[config.mk]
export PLATFORM = asap7
export DESIGN_NAME = bcd_display_scanner
export DESIGN_NICKNAME = d
export VERILOG_FILES = /design/src/rtl/display_pkg.sv /design/src/rtl/bcd_to_7seg.sv /design/src/rtl/bcd_display_scanner.sv
export SDC_FILE = /design/constraint.sdc
export NUM_CORES = 1
export LEC_CHECK = 0
export BUFFER_PORTS_ARGS = -buffer_cell BUFx2_ASAP7_75t_R
export CAP_MARGIN = 25
export CORE_MARGIN = 2.5
export CORE_UTILIZATION = 60
export CORNER = TC
export CTS_BUF_LIST = BUFx8_ASAP7_75t_R
export DETAILED_ROUTE_END_ITERATION = 6
export GPL_TIMING_DRIVEN = 0
export PLACE_DENSITY_LB_ADDON = 0.1
export SETUP_SLACK_MARGIN = 30.0
export SLEW_MARGIN = 30
export SYNTH_ARGS = -nofsm -noshare
export SYNTH_HDL_FRONTEND = slang
export SYNTH_HIERARCHICAL = 1
export SYNTH_MINIMUM_KEEP_SIZE = 0
export SYNTH_SLANG_ARGS = --single-unit
[constraint.sdc]
# times in ps, capacitances in fF
create_clock -name clk -period 720 [get_ports clk]
set_input_delay 36 -clock clk [delete_from_list [all_inputs] [get_ports clk]]
set_output_delay 36 -clock clk [all_outputs]
set_load 2 [all_outputs]
[src/rtl/display_pkg.sv]
// Shared types and constants for the 2-digit multiplexed 7-segment scanner.
// Segment patterns are {g,f,e,d,c,b,a}, active-low; digit enables are active-low.
package display_pkg;

  // Scan phases; the order is the order the FSM walks through them.
  typedef enum logic [1:0] {
    DIG0   = 2'd0,
    BLANK0 = 2'd1,
    DIG1   = 2'd2,
    BLANK1 = 2'd3
  } phase_e;

  localparam logic [6:0] SEG_BLANK = 7'h7F;
  localparam logic [6:0] SEG_DASH  = 7'h3F;

  localparam logic [1:0] AN_OFF  = 2'b11;
  localparam logic [1:0] AN_ONES = 2'b10;
  localparam logic [1:0] AN_TENS = 2'b01;

endpackage : display_pkg

[src/rtl/bcd_to_7seg.sv]
// Combinational BCD nibble to active-low 7-segment pattern.
// Ports:
//   digit  - 4-bit BCD digit; 10..15 are treated as invalid
//   seg_c  - {g,f,e,d,c,b,a}, active-low; invalid digits show a dash
module bcd_to_7seg
  import display_pkg::*;
(
  input  logic [3:0] digit,
  output logic [6:0] seg_c
);

  always_comb begin
    seg_c = SEG_DASH;
    case (digit)
      4'd0:    seg_c = 7'h40;
      4'd1:    seg_c = 7'h79;
      4'd2:    seg_c = 7'h24;
      4'd3:    seg_c = 7'h30;
      4'd4:    seg_c = 7'h19;
      4'd5:    seg_c = 7'h12;
      4'd6:    seg_c = 7'h02;
      4'd7:    seg_c = 7'h78;
      4'd8:    seg_c = 7'h00;
      4'd9:    seg_c = 7'h10;
      default: seg_c = SEG_DASH;
    endcase
  end

endmodule : bcd_to_7seg

[src/rtl/bcd_display_scanner.sv]
// Scans a packed 2-digit BCD value onto a multiplexed common-anode display.
// Each frame is DIG0 (ones), BLANK0, DIG1 (tens), BLANK1; new values are
// latched into the displayed register only on the BLANK1->DIG0 transition.
// Ports:
//   clk, rst_n   - clock, asynchronous active-low reset
//   bcd_in       - packed BCD, [7:4] tens, [3:0] ones
//   load         - capture bcd_in into the pending register
//   seg          - segments {g,f,e,d,c,b,a}, active-low, registered
//   an           - digit enables, active-low, an[0]=ones, an[1]=tens, registered
//   frame_start  - one-cycle pulse coinciding with the first DIG0 cycle
module bcd_display_scanner
  import display_pkg::*;
#(
  parameter int unsigned REFRESH_DIV  = 50000,
  parameter int unsigned BLANK_CYCLES = 500,
  parameter bit          LZ_BLANK     = 1'b1
) (
  input  logic       clk,
  input  logic       rst_n,
  input  logic [7:0] bcd_in,
  input  logic       load,
  output logic [6:0] seg,
  output logic [1:0] an,
  output logic       frame_start
);

  localparam int unsigned MAX_LEN = (REFRESH_DIV > BLANK_CYCLES) ? REFRESH_DIV : BLANK_CYCLES;
  localparam int unsigned CNT_W   = (MAX_LEN > 1) ? $clog2(MAX_LEN) : 1;
  localparam logic [CNT_W-1:0] DIG_LAST   = CNT_W'(REFRESH_DIV - 1);
  localparam logic [CNT_W-1:0] BLANK_LAST = CNT_W'(BLANK_CYCLES - 1);

  phase_e           state, state_nxt;
  logic [CNT_W-1:0] cnt, cnt_nxt;
  logic [7:0]       pending, pending_nxt;
  logic [7:0]       display, display_nxt;
  logic [6:0]       seg_nxt;
  logic [1:0]       an_nxt;
  logic             frame_start_nxt;
  logic             phase_done;
  logic [3:0]       digit_sel;
  logic [6:0]       enc_seg;

  // Single shared encoder, fed with the digit of the phase being entered.
  bcd_to_7seg u_enc (
    .digit (digit_sel),
    .seg_c (enc_seg)
  );

  // State, counter, data and output registers.
  always_ff @(posedge clk or negedge rst_n) begin
    if (!rst_n) begin
      state       <= BLANK1;
      cnt         <= '0;
      pending     <= '0;
      display     <= '0;
      seg         <= SEG_BLANK;
      an          <= AN_OFF;
      frame_start <= 1'b0;
    end else begin
      state       <= state_nxt;
      cnt         <= cnt_nxt;
      pending     <= pending_nxt;
      display     <= display_nxt;
      seg         <= seg_nxt;
      an          <= an_nxt;
      frame_start <= frame_start_nxt;
    end
  end

  // Next phase, counter, data transfer and next-cycle outputs.
  always_comb begin
    state_nxt       = state;
    cnt_nxt         = cnt + CNT_W'(1);
    pending_nxt     = load ? bcd_in : pending;
    display_nxt     = display;
    frame_start_nxt = 1'b0;
    seg_nxt         = SEG_BLANK;
    an_nxt          = AN_OFF;

    phase_done = ((state == DIG0) || (state == DIG1)) ? (cnt == DIG_LAST)
                                                       : (cnt == BLANK_LAST);

    if (phase_done) begin
      cnt_nxt = '0;
      case (state)
        DIG0:    state_nxt = BLANK0;
        BLANK0:  state_nxt = DIG1;
        DIG1:    state_nxt = BLANK1;
        BLANK1:  state_nxt = DIG0;
        default: state_nxt = BLANK1;
      endcase
    end

    // Frame boundary: show the value pending before this edge's load.
    if (phase_done && (state == BLANK1)) begin
      display_nxt     = pending;
      frame_start_nxt = 1'b1;
    end

    // Outputs are registered, so decode from the phase/value being entered.
    digit_sel = (state_nxt == DIG1) ? display_nxt[7:4] : display_nxt[3:0];

    case (state_nxt)
      DIG0: begin
        an_nxt  = AN_ONES;
        seg_nxt = enc_seg;
      end
      DIG1: begin
        if (!(LZ_BLANK && (display_nxt[7:4] == 4'd0))) begin
          an_nxt  = AN_TENS;
          seg_nxt = enc_seg;
        end
      end
      default: begin
        an_nxt  = AN_OFF;
        seg_nxt = SEG_BLANK;
      end
    endcase
  end

endmodule : bcd_display_scanner

==> flow_summary_export.csv, run 1 <==
group,metric,value,unit
status,status,"finished, final reports clean",
floorplanning,pin_count,21,
critical_path,critPathKind,"reg -> reg",
yosys,synth-seq-cells,44,
yosys,yosys_warnings,33,
sta,relSlewSlack,0.7450,
sta,period_needed,414.0,ps
critical_path,critPathLaunchType,"flop",
critical_path,cp.required,763,ps
sta,slew_viol_final,0,
global_route,track_usage,0.04118,
placement,place_congestion,0.5301,
sta,setup_viol_count_final,0,
clock_tree,insertion_delay,48,ps
power_and_ir_drop,p_leak,0.03362,uW
placement,portBuffers,20,
critical_path,cpPeakStageDelay,60,ps
yosys,ys_seq_area_frac,0.4989,
drt,drtIter0Drc,98,
global_route,first_global_vias,1884,
placement,hpwlAfterDp,388.9,um
drt,avgRoutedWirePerCell,1.459,um
critical_path,slowest_stage,"DFFASRHQNx1",
yosys,synth_flop_cell,"DFFASRHQNx1",
clock_tree,numCtsBuffers,5,
job,cap_violations,0,
final_layout,layout-drive-gt1-share,0.2813,
floorplanning,fp.dieArea,155.4,sq um
sta,post-route-period-util,0.5750,
critical_path,crit_path_max_fanout,10,
drt,via_per_inst,6.082,
sta,fin_tns_setup,0,ps
clock_tree,tritoncts,"done",
sta,hold_viol,0,
global_route,grt-ovfl-total,0,
yosys,synth_area_leaders,"DFFASRHQNx1 50%, AOI21x1 4.9%, AO21x1 4.2%",
critical_path,r2r_setup_slack,306,ps
clock_tree,clock_sinks,44,
critical_path,arrival,457,ps
floorplanning,core_area,51.93,sq um
drt,wl,496,um
clock_tree,cts.clk_slew.worst_paths,15,ps
clock_tree,cts-root-buf,"BUFx8",
worst_hold_path,hold_class,"in -> async",
yosys,synth_area_per_cell,0.1562,sq um
yosys,async_flop_share,1.000,
sta,holdWs,1.606,ps
drt,firstDrtPassIters,4,
global_route,grt_max_degree,45,
drt,drc,0,
floorplanning,start_util,0.6437,
floorplanning,die_h,12.46,um
floorplanning,chipWidth,12.46,um
yosys,yosysTopAreaCellShare,0.4989,
critical_path,cp_common_cell,"BUFx6f",
final_layout,num_antenna_cells,0,
final_layout,fillers,274,
critical_path,crit_path_cell_trace,"BUFx6f > INVx2 > AND4x1 > AOI21x1 > OR3x1 > BUFx6f > NOR2x2 > BUFx6f > AOI221x1 > BUFx6f > AO21x1 > AO221x2 > OR3x1",
yosys,synth_area,33.43,sq um
yosys,synth_cell_types,29,
sta,max_freq,2416,MHz
yosys,syn_inst,214,
sta,clock_skew,2.785,ps
clock_tree,clk_path_buf_depth,2,
clock_tree,post-cts-setup-buffers,0,
drt,num_vias,2068,
drt,ant_nets,0,
floorplanning,rows,26,
final_layout,num-nets-final,298,
critical_path,critPathCaptureType,"flop",
power_and_ir_drop,ir_drop,0.0009810,V
global_route,grt_first_pass_wirelength,842,um
clock_tree,htree_levels,2,
yosys,synth_top_cell_by_area,"DFFASRHQNx1",
sta,tightest_slew,81.59,ps
final_layout,area_growth_syn_to_layout,20.19,%
final_layout,final_cell_mix,"44 x DFFASRHQNx1, 44 x TIEHIx1, 22 x BUFx2",
sta,rsz0062_at_grt,"false",
power_and_ir_drop,power_density,2775,nW/um^2
## worst paths after layout
path,start,endpoint,cells after the start
max reg2reg,state[0]$_DFF_PN1_,seg[3]$_DFF_PN1_,13
min in group clk,bcd_in[1],pending[1]$_DFFE_PN0P_,2
max in group asynchronous,rst_n,pending[0]$_DFFE_PN0P_,4
min,rst_n,seg[5]$_DFF_PN1_,2
max,state[0]$_DFF_PN1_,seg[3]$_DFF_PN1_,13
min reg2reg,pending[6]$_DFFE_PN0P_,display[6]$_DFF_PN0_,1
## Yosys cell counts (2+ instances only)
cell         instances
AND2x2              13
DFFASRHQNx1         44
OR2x2                4
AO22x1               2
OR4x1                3
OAI21x1              4
AOI21x1             14
INVx1               20
AOI221x1             4
XOR2x1               2
BUFx6f               6
NAND2x1              6
AND4x1               8
OA21x2              11
XOR2x2               5
AO21x1              16
OR3x1               13
AND3x1              11
XNOR2x2              3
NOR2x1              15
INVx2                2
## routing by layer
layer  routed length (um)  GRT usage  vias to the layer above
M4                     59    0.02163                        9
M7                      0          0                        -
M1                      -          -                      827
M3                    238    0.07758                       83
M6                      0          0                        0
M5                      7    0.01117                        0
M2                    190    0.09116                     1149
## critical path, delay by kind of cell (launching register included)
family | cells | cell delay [ps]
compound gates | 4 | 101
buf+inv | 5 | 123
flops | 1 | 60
simple gates | 4 | 121
## report_power, final
group / switching [uW] / internal, uW
registers: 1.40 / 46.4
clock network: 23.0 / 33.5
logic: 4.43 / 2.78
## logic make-up (layout without fill, tap and decap cells)
logic type,Yosys count,count (layout),synth area share
buffers and inverters,29,60,0.05800
other,1,44,0.001308
and+or+nand+nor,75,75,0.2037
DFF,44,44,0.4989
AOI/OAI and AO/OA,55,55,0.1893
xor gates and xnor gates,10,10,0.04884
## per-stage QoR
stage	utilization	setup slack (ps)	instances	power [uW]	instance area (sq um)
final	0.7737	306.0	340	111.5	40.18
after CTS	0.7622	306.8	337	110.8	39.58
after floorplan	-	326.1	257	52.37	35.31
after global routing	0.7737	289.8	340	114.5	40.18
after global placement	0.7372	310.4	329	55.01	38.29
after detailed placement	0.7372	307.7	329	55.12	38.29
## layout make-up
| class | count | area [sq um] | share of cell area |
|---|---|---|---|
| Tie cell | 44 | 1.925 | 0.04790 |
| Buffer | 7 | 0.9477 | 0.02358 |
| Sequential cell | 44 | 16.68 | 0.4151 |
| Tap cell | 52 | 1.516 | 0.03774 |
| Clock inverter | 1 | 0.07290 | 0.001814 |
| Inverter | 22 | 0.9914 | 0.02467 |
| Timing Repair Buffer | 23 | 2.056 | 0.05116 |
| Clock buffer | 7 | 1.225 | 0.03048 |
| Multi-Input combinational cell | 140 | 14.77 | 0.3676 |
## flip-flops by register name, summed over array words and instances (netlist names)
| name | flops |
|---|---|
| state | 2 |
| seg | 7 |
| cnt | 16 |
| an | 2 |
| frame_start | 1 |
| display | 8 |
| pending | 8 |
## repair_timing
item                                   CTS  global route
hold buffers                             0             1
resized for setup                        0             0
endpoints found under the hold margin    0             4
Note: power is estimated with default switching activity, not from simulation.
==> run 2, diff against run 1 <==
- ABC_AREA: default -> 1
- CORE_UTILIZATION: 60 -> 56
- clock period: 720 -> 373 ps (I/O delays scaled with it)
==> run 2 against run 1 <==
Effect of this change: the run now ends with setup timing unresolved; first-iteration DRC count shrank 47%; clock-buffer cell count decreased by 2; sequential share of layout area shrank 8.0 points; combinational power up 130%; routed wire length grew 17%; total power increased by 77%; non-clock buffer count increased by 37.
==> flow_summary_export.csv, run 2 <==
group,metric,value,unit
yosys,syn_inst,274,
placement,pre_cts_slack,-96.96,ps
global_route,first_global_vias,2167,
sta,rsz0062_at_grt,"true",
yosys,synth_top_cell_by_area,"DFFASRHQNx1",
floorplanning,fp.dieArea,180.1,sq um
placement,portBuffers,19,
worst_hold_path,hold_class,"in -> reg",
clock_tree,numCtsBuffers,5,
floorplanning,start_util,0.5858,
yosys,async_flop_share,1.000,
sta,setup_ws,-67.95,ps
sta,clock_skew,2.791,ps
floorplanning,chipWidth,13.42,um
global_route,grt_max_degree,45,
sta,hold_viol,0,
drt,wl,581,um
power_and_ir_drop,total_power,197.6,uW
yosys,synth_area_leaders,"DFFASRHQNx1 42%, NOR2x1 7.7%, NAND2x1 6.6%",
yosys,yosys_warnings,33,
power_and_ir_drop,ir_drop,0.002115,V
sta,post-route-period-util,1.182,
drt,ant_nets,0,
status,violations,"setup timing",
yosys,yosys-top-cells-count,"44 x DFFASRHQNx1, 37 x INVx1, 35 x NOR2x1",
drt,num_vias,2443,
final_layout,regMostFlops,"cnt",
global_route,grt-ovfl-total,0,
sta,tightest_slew,66.85,ps
yosys,synth_cell_types,33,
status,status,"complete, but fails checks",
clock_tree,htree_levels,2,
floorplanning,rows,30,
sta,relSlewSlack,0.7911,
yosys,yosysMostFrequentCell,"DFFASRHQNx1",
floorplanning,pin_count,21,
yosys,synth-seq-cells,44,
power_and_ir_drop,p_leak,0.04581,uW
placement,place_congestion,0.5244,
clock_tree,tritoncts,"done",
critical_path,arrival,473,ps
final_layout,largest_register_ffs,16,
clock_tree,insertion_delay,48,ps
critical_path,crit_path_max_fanout,8,
critical_path,critPathLaunchType,"flop",
clock_tree,clock_sinks,44,
global_route,track_usage,0.04110,
yosys,synth_comb_area_leader,"simple AND/OR/NAND/NOR gates",
sta,slew_viol_final,0,
clock_tree,cts-root-buf,"BUFx8",
sta,period_needed,441.0,ps
yosys,yosysTopAreaCellShare,0.4200,
yosys,synth_area,39.72,sq um
drt,avgRoutedWirePerCell,1.309,um
final_layout,final_area,49.75,sq um
placement,placed_cell_area,44.78,sq um
final_layout,area_growth_syn_to_layout,25.26,%
final_layout,final_cell_mix,"44 x DFFASRHQNx1, 44 x TIEHIx1, 37 x INVx1",
final_layout,layout-drive-gt1-share,0.3307,
sta,holdWs,5.642,ps
yosys,ys_seq_area_frac,0.4200,
clock_tree,clk_path_buf_depth,2,
placement,hpwlAfterDp,420.8,um
final_layout,largest_registers,"cnt (16), display (8), pending (8)",
floorplanning,core_area,67.80,sq um
drt,firstDrtPassIters,4,
global_route,grt_first_pass_wirelength,995,um
power_and_ir_drop,power_density,3972,nW/um^2
final_layout,num-nets-final,395,
critical_path,critPathKind,"reg -> reg",
yosys,synth_flop_cell,"DFFASRHQNx1",
clock_tree,cts.clk_slew.worst_paths,17,ps
yosys,synthAdderAreaFrac,0,
sta,max_freq,2268,MHz
yosys,synth_area_per_cell,0.1449,sq um
floorplanning,die_h,13.42,um
final_layout,num_antenna_cells,0,
drt,drc,0,
yosys,synth_xor_xnor_area_share,0.04185,
drt,via_per_inst,5.502,
yosys,synthSimpleGateAreaFrac,0.3194,
sta,setup_viol_count_final,7,
drt,drtIter0Drc,52,
critical_path,critPathCaptureType,"flop",
critical_path,cp.required,405,ps
yosys,synth-compound-area-share,0.1340,
job,cap_violations,0,
[run 2: cell types whose count changed after synthesis, moves of 10 or more]
| cell | change |
|---|---|
| NAND2x1 | +24 |
| NOR2x1 | +20 |
| INVx1 | +17 |
| OAI21x1 | +13 |
| NAND2x2 | +10 |
| OR3x1 | -10 |
[run 2: cell families after synthesis]
logic type	Yosys count
buf+inv	50
other cells	1
xor+xnor	10
simple gates	120
compound gates	49
flops	44
[run 2: worst paths after layout]
check / endpoint / cells past startpoint / start / slack (ps)
hold / removal: pending[5]$_DFFE_PN0P_ / 3 / bcd_in[5] / 6
setup reg to reg: seg[3]$_DFF_PN1_ / 20 / state[0]$_DFF_PN1_ / -68
max in group asynchronous: display[7]$_DFF_PN0_ / 5 / rst_n / 312
setup / recovery: seg[3]$_DFF_PN1_ / 20 / state[0]$_DFF_PN1_ / -68
hold reg to reg: display[2]$_DFF_PN0_ / 1 / display[2]$_DFF_PN0_ / 59
min in group asynchronous: frame_start$_DFF_PN0_ / 4 / rst_n / 14
[run 2: worst max-delay path, stage by stage, from the launching register on]
cell	delay, ps
DFFASRHQNx1	61
BUFx12	34
XOR2x1	27
NAND2x1	16
NOR2x1	18
NAND3x2	22
BUFx3	23
NAND2x1	8
AND2x2	22
BUFx12f	18
NOR2x2	17
INVx4	12
BUFx12f	20
NAND2x2	12
NAND2x2	18
BUFx3	24
AOI21x1	14
NAND2x1	13
OAI21x1	15
NOR2x1	14
OAI21x1	10
[run 2: metrics by stage]
stage	utilization	cells	TNS, ps
4_1_cts	0.7060	427	-414.1
5_1_grt	0.7338	444	-552.8
3_5_place_dp	0.6604	396	-646.3
6_report	0.7338	444	-438.2
2_1_floorplan	-	317	-472.7
3_3_place_gp	0.6604	396	-630.8
[run 2: per-layer routing]
layer	routed length [um]	track usage	vias to the layer above
M7	0	0	-
M6	0	0	0
M5	8	0.009404	0
M4	58	0.02000	8
M3	281	0.07609	72
M2	233	0.09544	1350
M1	-	-	1013
[run 2: what timing repair did]
action	4_1_cts	5_1_grt
gates resized for setup	2	2
setup buffers	16	12
pin swaps	13	11
endpoints found under the hold margin	8	12
hold buffers	8	3
endpoints found under the setup margin	7	8
[run 2: final cells by class]
class / instances / area (sq um)
tie cells: 44 / 1.925
inverters: 43 / 2.070
fillers: 368 / 18.05
repair buffers: 60 / 5.249
clock buffers: 5 / 0.8748
well taps: 60 / 1.750
multi-input cells: 179 / 19.79
flip-flops and latches: 44 / 16.68
clock inverters: 2 / 0.1021
plain buffers: 7 / 1.312
[run 2: where the power goes]
group          total [uW]  switching [uW]  internal [uW]
combinational        16.3            9.63           6.68
clock                90.4            43.5           46.9
sequential           90.8            1.72           89.1
total                 198            54.8            143
